<file path="src/rtl/eth_tx_framer.sv">
// Ethernet II transmit framer: preamble, SFD, header, streamed payload, zero pad
// and CRC-32 FCS, one registered byte per cycle, followed by the inter-frame gap.
module eth_tx_framer #(
  parameter int PREAMBLE_LEN = 7,
  parameter int MIN_PAYLOAD  = 46,
  parameter int MAX_PAYLOAD  = 1500,
  parameter int IFG_BYTES    = 12
) (
  input  logic        clk,
  input  logic        rst_n,
  input  logic        start,
  input  logic [47:0] dest_addr,
  input  logic [47:0] src_addr,
  input  logic [15:0] eth_type,
  input  logic [7:0]  s_data,
  input  logic        s_valid,
  input  logic        s_last,
  output logic        s_ready,
  output logic [7:0]  tx_data,
  output logic        tx_en,
  output logic        tx_done,
  output logic        tx_err,
  output logic        busy
);

  typedef enum logic [3:0] {
    IDLE, PREAMBLE, SFD, DEST, SRC, TYPE, PAYLOAD, PAD, FCS, IFG
  } state_t;

  localparam logic [10:0] PRE_LAST = 11'(PREAMBLE_LEN - 1);
  localparam logic [10:0] MAX_CNT  = 11'(MAX_PAYLOAD);
  localparam logic [10:0] IFG_LAST = 11'(IFG_BYTES - 1);

  state_t      state, state_n;
  logic [10:0] cnt, cnt_n;
  logic [10:0] pad_last, pad_last_n;
  logic [31:0] crc, crc_n;
  logic [47:0] dest_q, src_q;
  logic [15:0] type_q;
  logic [7:0]  data_n;
  logic        en_n, done_n, err_n, latch;
  logic [47:0] dest_sh, src_sh;
  logic [31:0] fcs_sh;

  function automatic logic [31:0] crc_update(input logic [31:0] crc_in, input logic [7:0] data);
    logic [31:0] c;
    c = crc_in ^ {24'd0, data};
    for (int i = 0; i < 8; i++)
      c = c[0] ? ((c >> 1) ^ 32'hEDB88320) : (c >> 1);
    return c;
  endfunction

  // Header and FCS bytes are picked by shifting so the counter selects MSB-first / low-first.
  assign dest_sh = dest_q << {cnt[2:0], 3'b000};
  assign src_sh  = src_q << {cnt[2:0], 3'b000};
  assign fcs_sh  = ~crc >> {cnt[1:0], 3'b000};

  // The count==MAX cycle is the oversize abort, so nothing is consumed then.
  assign s_ready = (state == PAYLOAD) && (cnt != MAX_CNT);

  always_comb begin
    state_n    = state;
    cnt_n      = cnt + 11'd1;
    pad_last_n = pad_last;
    crc_n      = crc;
    data_n     = 8'h00;
    en_n       = 1'b0;
    done_n     = 1'b0;
    err_n      = 1'b0;
    latch      = 1'b0;
    case (state)
      IDLE: begin
        cnt_n = '0;
        if (start) begin
          state_n = PREAMBLE;
          latch   = 1'b1;
          crc_n   = 32'hFFFFFFFF;
        end
      end
      PREAMBLE: begin
        data_n = 8'h55;
        en_n   = 1'b1;
        if (cnt == PRE_LAST) begin
          state_n = SFD;
          cnt_n   = '0;
        end
      end
      SFD: begin
        data_n  = 8'hD5;
        en_n    = 1'b1;
        state_n = DEST;
        cnt_n   = '0;
      end
      DEST: begin
        data_n = dest_sh[47:40];
        en_n   = 1'b1;
        crc_n  = crc_update(crc, data_n);
        if (cnt == 11'd5) begin
          state_n = SRC;
          cnt_n   = '0;
        end
      end
      SRC: begin
        data_n = src_sh[47:40];
        en_n   = 1'b1;
        crc_n  = crc_update(crc, data_n);
        if (cnt == 11'd5) begin
          state_n = TYPE;
          cnt_n   = '0;
        end
      end
      TYPE: begin
        data_n = cnt[0] ? type_q[7:0] : type_q[15:8];
        en_n   = 1'b1;
        crc_n  = crc_update(crc, data_n);
        if (cnt == 11'd1) begin
          state_n = PAYLOAD;
          cnt_n   = '0;
        end
      end
      PAYLOAD: begin
        if (cnt == MAX_CNT || !s_valid) begin
          err_n   = 1'b1;
          state_n = IFG;
          cnt_n   = '0;
        end else begin
          data_n = s_data;
          en_n   = 1'b1;
          crc_n  = crc_update(crc, s_data);
          if (s_last) begin
            cnt_n = '0;
            if (32'(cnt) + 32'd1 < 32'(MIN_PAYLOAD)) begin
              state_n    = PAD;
              pad_last_n = 11'(32'(MIN_PAYLOAD) - 32'd2 - 32'(cnt));
            end else begin
              state_n = FCS;
            end
          end
        end
      end
      PAD: begin
        en_n  = 1'b1;
        crc_n = crc_update(crc, 8'h00);
        if (cnt == pad_last) begin
          state_n = FCS;
          cnt_n   = '0;
        end
      end
      FCS: begin
        data_n = fcs_sh[7:0];
        en_n   = 1'b1;
        if (cnt == 11'd3) begin
          done_n  = 1'b1;
          state_n = IFG;
          cnt_n   = '0;
        end
      end
      IFG: begin
        if (cnt == IFG_LAST) begin
          state_n = IDLE;
          cnt_n   = '0;
        end
      end
      default: begin
        state_n = IDLE;
        cnt_n   = '0;
      end
    endcase
  end

  always_ff @(posedge clk or negedge rst_n) begin
    if (!rst_n) begin
      state    <= IDLE;
      cnt      <= '0;
      pad_last <= '0;
      crc      <= 32'hFFFFFFFF;
      dest_q   <= '0;
      src_q    <= '0;
      type_q   <= '0;
      tx_data  <= 8'h00;
      tx_en    <= 1'b0;
      tx_done  <= 1'b0;
      tx_err   <= 1'b0;
      busy     <= 1'b0;
    end else begin
      state    <= state_n;
      cnt      <= cnt_n;
      pad_last <= pad_last_n;
      crc      <= crc_n;
      tx_data  <= data_n;
      tx_en    <= en_n;
      tx_done  <= done_n;
      tx_err   <= err_n;
      busy     <= (state_n != IDLE);
      if (latch) begin
        dest_q <= dest_addr;
        src_q  <= src_addr;
        type_q <= eth_type;
      end
    end
  end

endmodule

</file>
<file path="config.mk">
export PLATFORM = ihp-sg13g2
export DESIGN_NAME = eth_tx_framer
export DESIGN_NICKNAME = d
export VERILOG_FILES = /design/src/rtl/eth_tx_framer.sv
export SDC_FILE = /design/constraint.sdc
export NUM_CORES = 1
export LEC_CHECK = 0
export ABC_AREA = 1
export BUFFER_PORTS_ARGS = -buffer_cell sg13g2_buf_2
export CAP_MARGIN = 20
export CORE_MARGIN = 20
export CORE_UTILIZATION = 40
export CTS_CLUSTER_SIZE = 8
export DETAILED_ROUTE_END_ITERATION = 10
export GPL_TIMING_DRIVEN = 0
export SKIP_LAST_GASP = 1
export SYNTH_ARGS = -nofsm -noshare
export SYNTH_HDL_FRONTEND = slang
export SYNTH_SLANG_ARGS = --single-unit
</file>
<file path="constraint.sdc">
create_clock -name clk -period 2.39 [get_ports clk]
set_input_delay 0.478 -clock clk [delete_from_list [all_inputs] [get_ports clk]]
set_output_delay 0.478 -clock clk [all_outputs]
set_load 0.01 [all_outputs]
</file>
Word level (Yosys, flattened, before mapping)
Index checks and enable logic that the tools add are counted.

$add $sub $neg: 3. Shift operators: 3. Reduce and logical (&&, ||, !) cells: 10. Magnitude comparators: 1. Bitwise operators: 46. Equality and inequality tests: 19. Muxes and demuxes: 75.

Operators by type and width (count): two-way mux 32 bit (42); inverter 13 -> 14 bit (40); case mux 32 bit (6 select lines) (1); bitwise XOR 32 x 8 -> 32 bit (4); left shift 48 x 6 -> 48 bit (2); two-way mux 11 bit (8); case mux 11 bit (7 select lines) (1); case mux 8 bit (7 select lines) (1); two-way mux 4 bit (11); case mux 4 bit (10 select lines) (1); inverter 32 bit (1); >> shifter 32 x 5 -> 8 bit (1); equality test 11 x 3 -> 1 bit (second input constant) (2); equality test 4 x 3 -> 1 bit (second input constant) (4); two-way mux 8 bit (2); adder 11 x 1 -> 12 bit (second input constant) (1); < comparator 12 x 6 -> 1 bit (second input constant) (1); adder 11 x 1 -> 11 bit (second input constant) (1); equality test 11 x 1 -> 1 bit (second input constant) (1); equality test 11 bit (1); equality test 11 bit (second input constant) (1); equality test 11 x 2 -> 1 bit (second input constant) (1); equality test 11 x 4 -> 1 bit (second input constant) (1); inequality test 11 bit (second input constant) (1); other kinds (18) (27).

Input bits: 125. Register bits after elaboration: 182. Logic and storage cells: 169.

Logic depth before layout (Yosys ltp)
Gate-level depths: netlist of run 1.

Word-level depth: 19. Mapped depth: 23. Depth with buffers taken out: 18.

Worst setup path before layout of run 1
Ideal clock, no wire load.

Path kind: input to register. From: input port s_data[1]. To: register crc[19]. Stages on the path: 12. Arrival time: 1.694 ns. Data required time: 2.273 ns. Setup slack: 0.578 ns. Setup time: 0.117 ns. Cells stage by stage: xnor2_1 buf_2 xor2_1 buf_2 xor2_1 xor2_1 a21oi_1 o21ai_1 nand4_1 a21oi_1 nand2_1 nand2_1.

Longest elaborated chain between the ends: 11.

Ends and longest elaborated chain: from (decl) (line 15) `input logic [7:0] s_data,`; bitwise XOR 32 x 8 -> 32 bit (line 47) `c = crc_in ^ {24'd0, data};`; two-way mux 32 bit (8 in series) (line 49) `c = c[0] ? ((c >> 1) ^ 32'hEDB88320) : (c >> 1);`; two-way mux 32 bit (line 122) `if (cnt == MAX_CNT || !s_valid) begin`; case mux 32 bit (6 select lines) (line 71) `case (state)`; to (signal assigned) (line 189) `crc <= crc_n;`; to (decl) (line 37) `logic [31:0] crc, crc_n;`.

Every way passes these cells. The select of a mux whose other input is x is not followed. A chain may end at the register's enable or synchronous reset.

Final worst setup path of run 1
From: register cnt[0]. To: register crc[24].

Longest elaborated chain between the ends: 16.

Ends and longest elaborated chain: from (decl) (line 35) `logic [10:0] cnt, cnt_n;`; from (signal assigned) (line 187) `cnt <= cnt_n;`; left shift 48 x 6 -> 48 bit (tied with other cells) (line 55) `assign src_sh = src_q << {cnt[2:0], 3'b000};`; bitwise XOR 32 x 8 -> 32 bit (line 47); two-way mux 32 bit (line 49); inverter 13 -> 14 bit (no line); two-way mux 32 bit (line 49); inverter 13 -> 14 bit (no line); two-way mux 32 bit (2 in series) (line 49); inverter 13 -> 14 bit (no line); two-way mux 32 bit (line 49); inverter 13 -> 14 bit (no line); two-way mux 32 bit (2 in series) (line 49); inverter 13 -> 14 bit (no line); two-way mux 32 bit (line 49); case mux 32 bit (6 select lines) (line 71).

Parallel ways exist; a longest one is shown, timed or not.

==> results of run 1 <==
[cell type report]
type	count	share of cell area, %
multi-input cells	1226	45.4
repair buffers	349	10.9
inverters	138	2.68
plain buffers	136	5.18
flip-flops and latches	182	30.5
clock inverters	10	0.186
clock buffers	49	5.15
[what timing repair did]
action                     4_1_cts  5_1_grt
setup buffers                   70       50
resized for setup               59       39
setup endpoints to repair       70       54
pin swaps                       36       37
[synthesized netlist by cell type (7+ instances only)]
master    count
a21oi_1     151
a221oi_1      7
a22oi_1      39
and2_1        7
buf_1        75
buf_2        30
buf_4        22
buf_8         9
dfrbpq_1    182
inv_1       131
mux2_1       88
nand2_1     167
nand2_2      20
nand2b_1     27
nand3_1      95
nand3b_1      7
nand4_1      19
nor2_1      103
nor2b_1      28
nor3_1       33
nor4_1       21
o21ai_1     131
xnor2_1     226
xor2_1       46
[per-stage QoR]
stage	cells	setup TNS (ns)	cell area, um2	util [%]
floorplan	1686	0	24400	-
detailed placement	1920	-58.59	26400	44.2
finish	2090	0	29200	49.0
global route	2090	-0.227	29200	49.0
CTS	2047	-0.0221	28700	48.1
global placement	1823	-112.65	25700	43.0
[state kept, by name, indices dropped and copies added (netlist names)]
name	flops
busy	1
cnt	11
crc	32
dest_q	48
pad_last	11
src_q	48
state	4
tx_data	8
tx_done	1
tx_en	1
tx_err	1
type_q	16
[metal layers]
metal,global-route usage [%],vias to the layer above
Metal5,0.391,-
Metal4,1.23,87
Metal3,20.3,862
Metal2,26.6,6521
Metal1,-,6527
[tightest hold or removal path, delay by kind of cell]
kind                   cells  cell delay, ns
AO/OA/AOI/OAI              1            0.03
AND/OR/NAND/NOR            1            0.06
buffers and inverters      1            0.06
[logic make-up after synthesis]
group / Yosys count / synth area share, %
xor+xnor: 272 / 16.2
buf+inv: 278 / 9.42
mux: 88 / 6.54
simple gates: 536 / 18.7
flops: 182 / 36.5
compound gates: 330 / 12.7
[path summary, 6_finish.rpt]
check                             startpoint           end  slack [ns]  depth (start not counted)
min in group asynchronous              rst_n        crc[8]        0.54                          2
worst min register to register  pad_last[10]  pad_last[10]        0.28                          1
max in group asynchronous              rst_n    type_q[15]        1.00                          5
worst max register to register        cnt[0]       crc[24]        0.06                         19
worst max-delay path                  cnt[0]       crc[24]        0.06                         19
worst min-delay path            eth_type[13]    type_q[13]        0.27                          3
==> results.cfg, run 1 <==
[outcome]
outcome = complete, but fails checks
violations = max-fanout violations

[floorplan]
die_area_um2 = 82400
fp.coreArea_um2 = 59700
taps = 0
die-width_um = 287
rows = 64
ios = 138
fp.dieH_um = 287
initial_core_util_pct = 40.9

[clock_network]
cts_buffers = 49
holdBufCountCts = 0
htree_levels = 5
clk_latency_ns = 0.38
clkTransAtPathRegs_ns = 0.04
cts_tree = built
clockBufferDepth = 3
clockRootBuffer = buf_8
cts_sinks = 182

[critical_path]
path_cells = buf_16, nand2_2, buf_8, buf_8, buf_4, buf_4, buf_4, o21ai_1, buf_1, nand2_2, xnor2_1, buf_8, xnor2_1, xnor2_1, buf_8, a21oi_1, o21ai_1, nand3_1, nand2_1
end_kind = flip-flop
cpMostUsedCell = buf_8
path_buf_inv = 9
cpMaxStageDelayCell = dfrbpq_2
required_ns = 2.64
critPathKind = flip-flop to flip-flop
slowest_delay_ns = 0.20
crit_family = buffers and inverters
crit_arrival_ns = 2.58
startpoint_type = flip-flop
crit_fanout = 8

[final_layout]
nNetsFinal = 2207
multiInputGateArea_um2 = 13300
final_cell_mix = 226 x xnor2_1, 224 x buf_1, 198 x buf_2
diodes = 0
drive_above_1_share_pct = 17.3
fillerInstances = 3504
layout_commonest_cell = xnor2_1
seqCellArea_um2 = 8920
syn_to_final_growth_pct = 19.6

[synth]
synth_top_area_share_pct = 36.5
ys.flop_type = dfrbpq_1
synth_area_um2 = 24400
synthesis.nets = 1811
synthTopCellsByArea = dfrbpq_1 37%, xnor2_1 13%, mux2_1 6.5%
yosys.area.top_type = dfrbpq_1
syn_area_per_cell_um2 = 14.5
seq_area_frac_synth_pct = 36.5
netlist_instances = 1686
synth.ff_latch_count = 182
synth_cell_types = 33
yosysWarningCount = 1

[place]
portBuffers = 137
hpwl_um = 59800
post-place-ws_ns = -1.17
place_congestion = 0.557

[sta]
skew_ns = 0.0175
hold_viol_final = 0
layout_min_cycle_time_ns = 2.33
whs_ns = 0.269
maxSlewHeadroom_pct = 84.2
drv_slew = 0
fin_crit_sh_pct = 97.4
setup_violations = 0
tightest_slew_ns = 0.397
fin_ws_ns = 0.0627
grt_setup_unrepaired = true
drv_fanout = 1
max_freq_mhz = 430

[detailed_routing]
wl_um = 76000
drc_errors = 0
drt-initial-drc-count = 1158
routed.top_layer = Metal5
wire_per_inst_um = 36.4
dr_wl_metal3_um = 35100
vias = 14000
ant_nets = 0
via_per_inst = 6.70
drt-metal2-wl_um = 32500
dr_wl_metal4_um = 7440
first_pass_iters = 5

[flow_run]
cap_violations = 0

[global_routing]
grt.overflow.total = 0
antenna_found_initial = 0
grt_pass1_vias = 13600
grt_pass1_wl_um = 108000
grt_usage_pct = 12.0
grt_max_degree = 17

[hold_path]
hold_class = primary input to flip-flop
Power of run 1 is left out: the tool's default activity adds up to more than one toggle a clock period on the data nets, which glitch-free logic cannot reach.
==> run 2: changes to the inputs <==
- CORE_ASPECT_RATIO: not set -> 1.5
- clock period: 2.39 -> 2 ns (I/O delays scaled with it)
==> results.cfg, run 2 (same netlist as run 1, synthesis figures left out) <==
[outcome]
outcome = complete, but fails checks
violations = max-fanout violations, negative setup slack

[critical_path]
crit_arrival_ns = 2.51
required_ns = 2.12
crit_fanout = 7
startpoint = cnt[0]
critPathKind = flip-flop to flip-flop
crit_path_end = crc[3]
rr_startpoint = cnt[0]
r2r_slack_ns = -0.39
r2r_end = crc[3]
startpoint_type = flip-flop
end_kind = flip-flop
worstRegToRegCells = 21

[global_routing]
grt.overflow.total = 0
grt_pass1_wl_um = 114000
grt_max_degree = 17
grt_usage_pct = 12.8
antenna_found_initial = 0
grt_pass1_vias = 14000

[final_layout]
reg.largest.list = dest_q: 48 flops, src_q: 48 flops, crc: 32 flops
drive_above_1_share_pct = 22.2
syn_to_final_growth_pct = 32.2
diodes = 0
nNetsFinal = 2335
layout_commonest_cell = buf_1
fillerInstances = 3299
final_cell_mix = 286 x buf_1, 226 x xnor2_1, 211 x buf_2

[hold_path]
hold_class = primary input to flip-flop

[floorplan]
taps = 0
fp.dieH_um = 343
rows = 79
die-width_um = 242
ios = 138
die_area_um2 = 82800
fp.coreArea_um2 = 60200
initial_core_util_pct = 40.6

[sta]
max_freq_mhz = 419
tightest_slew_ns = 0.450
skew_ns = 0.0295
setup_violations = 64
drv_fanout = 1
grt_setup_unrepaired = true
hold_viol_final = 0
drv_slew = 0
whs_ns = 0.274
fin_ws_ns = -0.385
layout_min_cycle_time_ns = 2.39
finalSetupTns_ns = -10.32
maxSlewHeadroom_pct = 82.1
fin_crit_sh_pct = 119

[place]
place_congestion = 0.620
hpwl_um = 62900
portBuffers = 137

[flow_run]
cap_violations = 0

[detailed_routing]
vias = 15200
dr_wl_metal3_um = 28100
dr_wl_metal4_um = 17300
first_pass_iters = 7
drt-initial-drc-count = 1519
wl_um = 82600
via_per_inst = 6.84
drc_errors = 0
drt-metal2-wl_um = 36600
wire_per_inst_um = 37.2
ant_nets = 0

[clock_network]
clockBufferDepth = 3
cts_tree = built
clockRootBuffer = buf_16
cts_sinks = 182
cts_buffers = 49
clk_latency_ns = 0.31
htree_levels = 5
holdBufCountCts = 0
clkTransAtPathRegs_ns = 0.02
==> run 2: per-stage QoR <==
stage | instances | setup slack, ns | utilization [%] | area (um2)
5_1_grt | 2218 | -0.485 | 53.6 | 32300
3_3_place_gp | 1823 | -0.983 | 42.6 | 25700
2_1_floorplan | 1686 | 0.218 | - | 24400
6_report | 2218 | -0.385 | 53.6 | 32300
3_5_place_dp | 1921 | -1.78 | 43.8 | 26400
4_1_cts | 2163 | -0.277 | 52.2 | 31400
==> run 2: layout make-up <==
type	count	area, um2	share of cell area (%)
Timing Repair Buffer	479	4950	15.3
Buffer	134	1760	5.45
Inverter	138	818	2.53
Clock inverter	10	54.4	0.169
Clock buffer	49	2220	6.88
Multi-Input combinational cell	1226	13600	42.0
Sequential cell	182	8920	27.6
==> run 2: repair_timing <==
| action | in CTS | in global routing |
|---|---|---|
| setup buffers | 195 | 75 |
| resized for setup | 224 | 93 |
| endpoints found under the setup margin | 70 | 64 |
| pin swaps | 97 | 86 |
==> run 2: worst max-delay path, stage by stage, from the launching register on <==
cell and delay, ns:
dfrbpq_2 0.21, buf_16 0.09, nor2_2 0.04, buf_8 0.08
buf_16 0.07, buf_16 0.07, buf_16 0.07, buf_16 0.07
buf_2 0.09, buf_16 0.08, a22oi_1 0.14, nand3_1 0.11
buf_4 0.11, nand2_2 0.06, buf_1 0.09, buf_2 0.10
xnor2_1 0.14, xnor2_1 0.15, a21oi_1 0.09, o21ai_1 0.08
nand3_1 0.15, o21ai_1 0.12
==> run 2: worst min-delay path by stage <==
stage,startpoint,to,cells past startpoint
6_report,eth_type[9],type_q[9],3
5_1_grt,eth_type[6],type_q[6],2
4_1_cts,dest_addr[1],dest_q[1],3
3_5_place_dp,pad_last[10],pad_last[10],1
3_3_place_gp,pad_last[10],pad_last[10],1
2_1_floorplan,pad_last[7],pad_last[7],1
==> run 2: per-layer routing <==
metal,track usage [%],vias to the layer above,share of wire [%]
Metal3,15.6,1322,34
Metal2,30.8,6934,44
Metal5,0.0293,-,0.66
Metal1,-,6784,-
Metal4,7.02,131,21
Power of run 2 is left out for the same reason.
==> run 3: changes to the inputs <==
- ABC_AREA: 1 -> not set
==> results.cfg, run 3 <==
[detailed_routing]
ant_nets = 0
dr_wl_metal4_um = 12600
drt-initial-drc-count = 1018
first_pass_iters = 5
wire_per_inst_um = 39.3
drc_errors = 0
vias = 12800
drt-metal2-wl_um = 34700
wl_um = 73300
dr_wl_metal3_um = 25900
via_per_inst = 6.87

[floorplan]
die_area_um2 = 82400
rows = 79
taps = 0
fp.dieH_um = 342
ios = 138
initial_core_util_pct = 40.5
fp.coreArea_um2 = 59900
die-width_um = 241

[sta]
grt_setup_unrepaired = true
fin_crit_sh_pct = 111
whs_ns = 0.278
layout_min_cycle_time_ns = 2.23
hold_viol_final = 0
setup_violations = 31
max_freq_mhz = 449
fin_ws_ns = -0.230
drv_slew = 0
tightest_slew_ns = 0.425
drv_fanout = 1
maxSlewHeadroom_pct = 83.0
skew_ns = 0.0189

[final_layout]
fin_util_pct = 52.2
fillerInstances = 3244
diodes = 0
multiInputGateArea_um2 = 13900
seqCellArea_um2 = 8920
final_cell_mix = 278 x buf_1, 269 x xnor2_1, 209 x buf_2
nNetsFinal = 1983
layout_commonest_cell = buf_1
reg.largest.list = dest_q: 48 flops, src_q: 48 flops, crc: 32 flops
drive_above_1_share_pct = 21.1
syn_to_final_growth_pct = 28.8

[synth]
netlist_instances = 1402
synthTopCellsByCount = 269 x xnor2_1, 182 x dfrbpq_1, 156 x mux2_1
synthTopCellsByArea = dfrbpq_1 37%, xnor2_1 16%, mux2_1 12%
seq_area_frac_synth_pct = 36.7
synth.most_common_cell = xnor2_1
synth_top_area_share_pct = 36.7
syn_area_per_cell_um2 = 17.3
synth_cell_types = 34
synth-compound-area-share_pct = 10.1
synth_simple_gate_area_share_pct = 9.64
ys.flop_type = dfrbpq_1
yosysWarningCount = 1
synthesis.nets = 1527
synth.ff_latch_count = 182
yosys.area.top_type = dfrbpq_1
synth_area_um2 = 24300
synth_mux_area_share_pct = 14.6
synth_xor_area_share_pct = 22.3
synth_comb_area_leader = XOR/XNOR gates

[hold_path]
hold_class = flip-flop to flip-flop
hp-start = pad_last[8]

[critical_path]
startpoint_type = flip-flop
crit_arrival_ns = 2.40
slowest_delay_ns = 0.18
end_kind = flip-flop
path_buf_inv = 11
crit_fanout = 6
rr_startpoint = cnt[0]
cpMostUsedCell = buf_16
critPathKind = flip-flop to flip-flop
required_ns = 2.17
startpoint = cnt[0]
path_cells = buf_8, buf_16, buf_16, buf_16, buf_16, buf_16, buf_16, mux2_1, a22oi_1, buf_2, xor2_1, xnor2_1, buf_2, xnor2_1, buf_4, buf_2, mux2_1, nor4_2
cpMaxStageDelayCell = dfrbpq_1
crit_family = buffers and inverters

[global_routing]
grt_max_degree = 17
grt_pass1_vias = 12500
grt_usage_pct = 11.6
grt.overflow.total = 0
antenna_found_initial = 0
grt_pass1_wl_um = 104000

[place]
hpwl_um = 57400
portBuffers = 129
place_congestion = 0.615

[clock_network]
holdBufCountCts = 0
clockBufferDepth = 3
htree_levels = 5
cts_tree = built
cts_sinks = 182
clockRootBuffer = buf_16
clkTransAtPathRegs_ns = 0.03
clk_latency_ns = 0.30
cts_buffers = 49

[outcome]
violations = max-fanout violations, negative setup slack
outcome = complete, but fails checks

[flow_run]
cap_violations = 0
run 3: cell count changes after synthesis, sizes merged, moves of 19 or more:
cell / previous run / this run
nor2: 106 / 54
a221oi: 7 / 55
inv: 138 / 22
nor2b: 28 / 8
xor2: 46 / 103
o21ai: 131 / 66
mux4: 0 / 19
buf: 140 / 168
nand3: 95 / 29
xnor2: 226 / 269
a21o: 2 / 39
nand2: 187 / 67
a21oi: 151 / 35
mux2: 88 / 156
run 3: worst paths after layout:
path / to / slack, ns / depth (start not counted)
hold reg to reg: pad_last[8] / 0.28 / 1
setup reg to reg: crc[20] / -0.23 / 18
hold / removal: pad_last[8] / 0.28 / 1
setup / recovery: crc[20] / -0.23 / 18
min in group asynchronous: tx_done / 0.69 / 3
max in group asynchronous: type_q[6] / 0.21 / 7
run 3: per-layer routing:
layer   share of wire [%]  up-vias  GRT usage, %
Metal1                  -     5879             -
Metal2                 47     5943          28.7
Metal3                 35      942          14.6
Metal4                 17       47          5.30
Metal5               0.26        -        0.0210
run 3: layout make-up:
| type | instances | share of cell area (%) |
|---|---|---|
| multi-input cells | 1030 | 44.6 |
| clock buffers | 49 | 7.11 |
| clock inverters | 10 | 0.174 |
| inverters | 22 | 0.389 |
| plain buffers | 151 | 5.45 |
| flip-flops and latches | 182 | 28.5 |
| repair buffers | 422 | 13.8 |
run 3: what timing repair did:
item | 4_1_cts | 5_1_grt
gates resized for setup | 167 | 58
cloned | 0 | 0
endpoints found under the hold margin | 0 | 0
setup endpoints to repair | 112 | 85
pin swaps | 69 | 48
setup buffers | 165 | 47
run 3: cells by family after synthesis:
| logic type | Yosys count |
|---|---|
| xor+xnor | 372 |
| simple gates | 266 |
| compound gates | 217 |
| buf+inv | 190 |
| flops | 182 |
| mux | 175 |
run 3: stage by stage:
stage	cell area (um2)	setup slack, ns	instances	setup TNS (ns)
after floorplan	24300	0.119	1402	0
after global placement	25400	-1.03	1531	-171.14
after detailed placement	26200	-1.58	1633	-67.30
after CTS	30700	-0.156	1839	-2.01
after global routing	31200	-0.309	1866	-6.59
final	31200	-0.230	1866	-3.50
Power of run 3 is left out for the same reason.
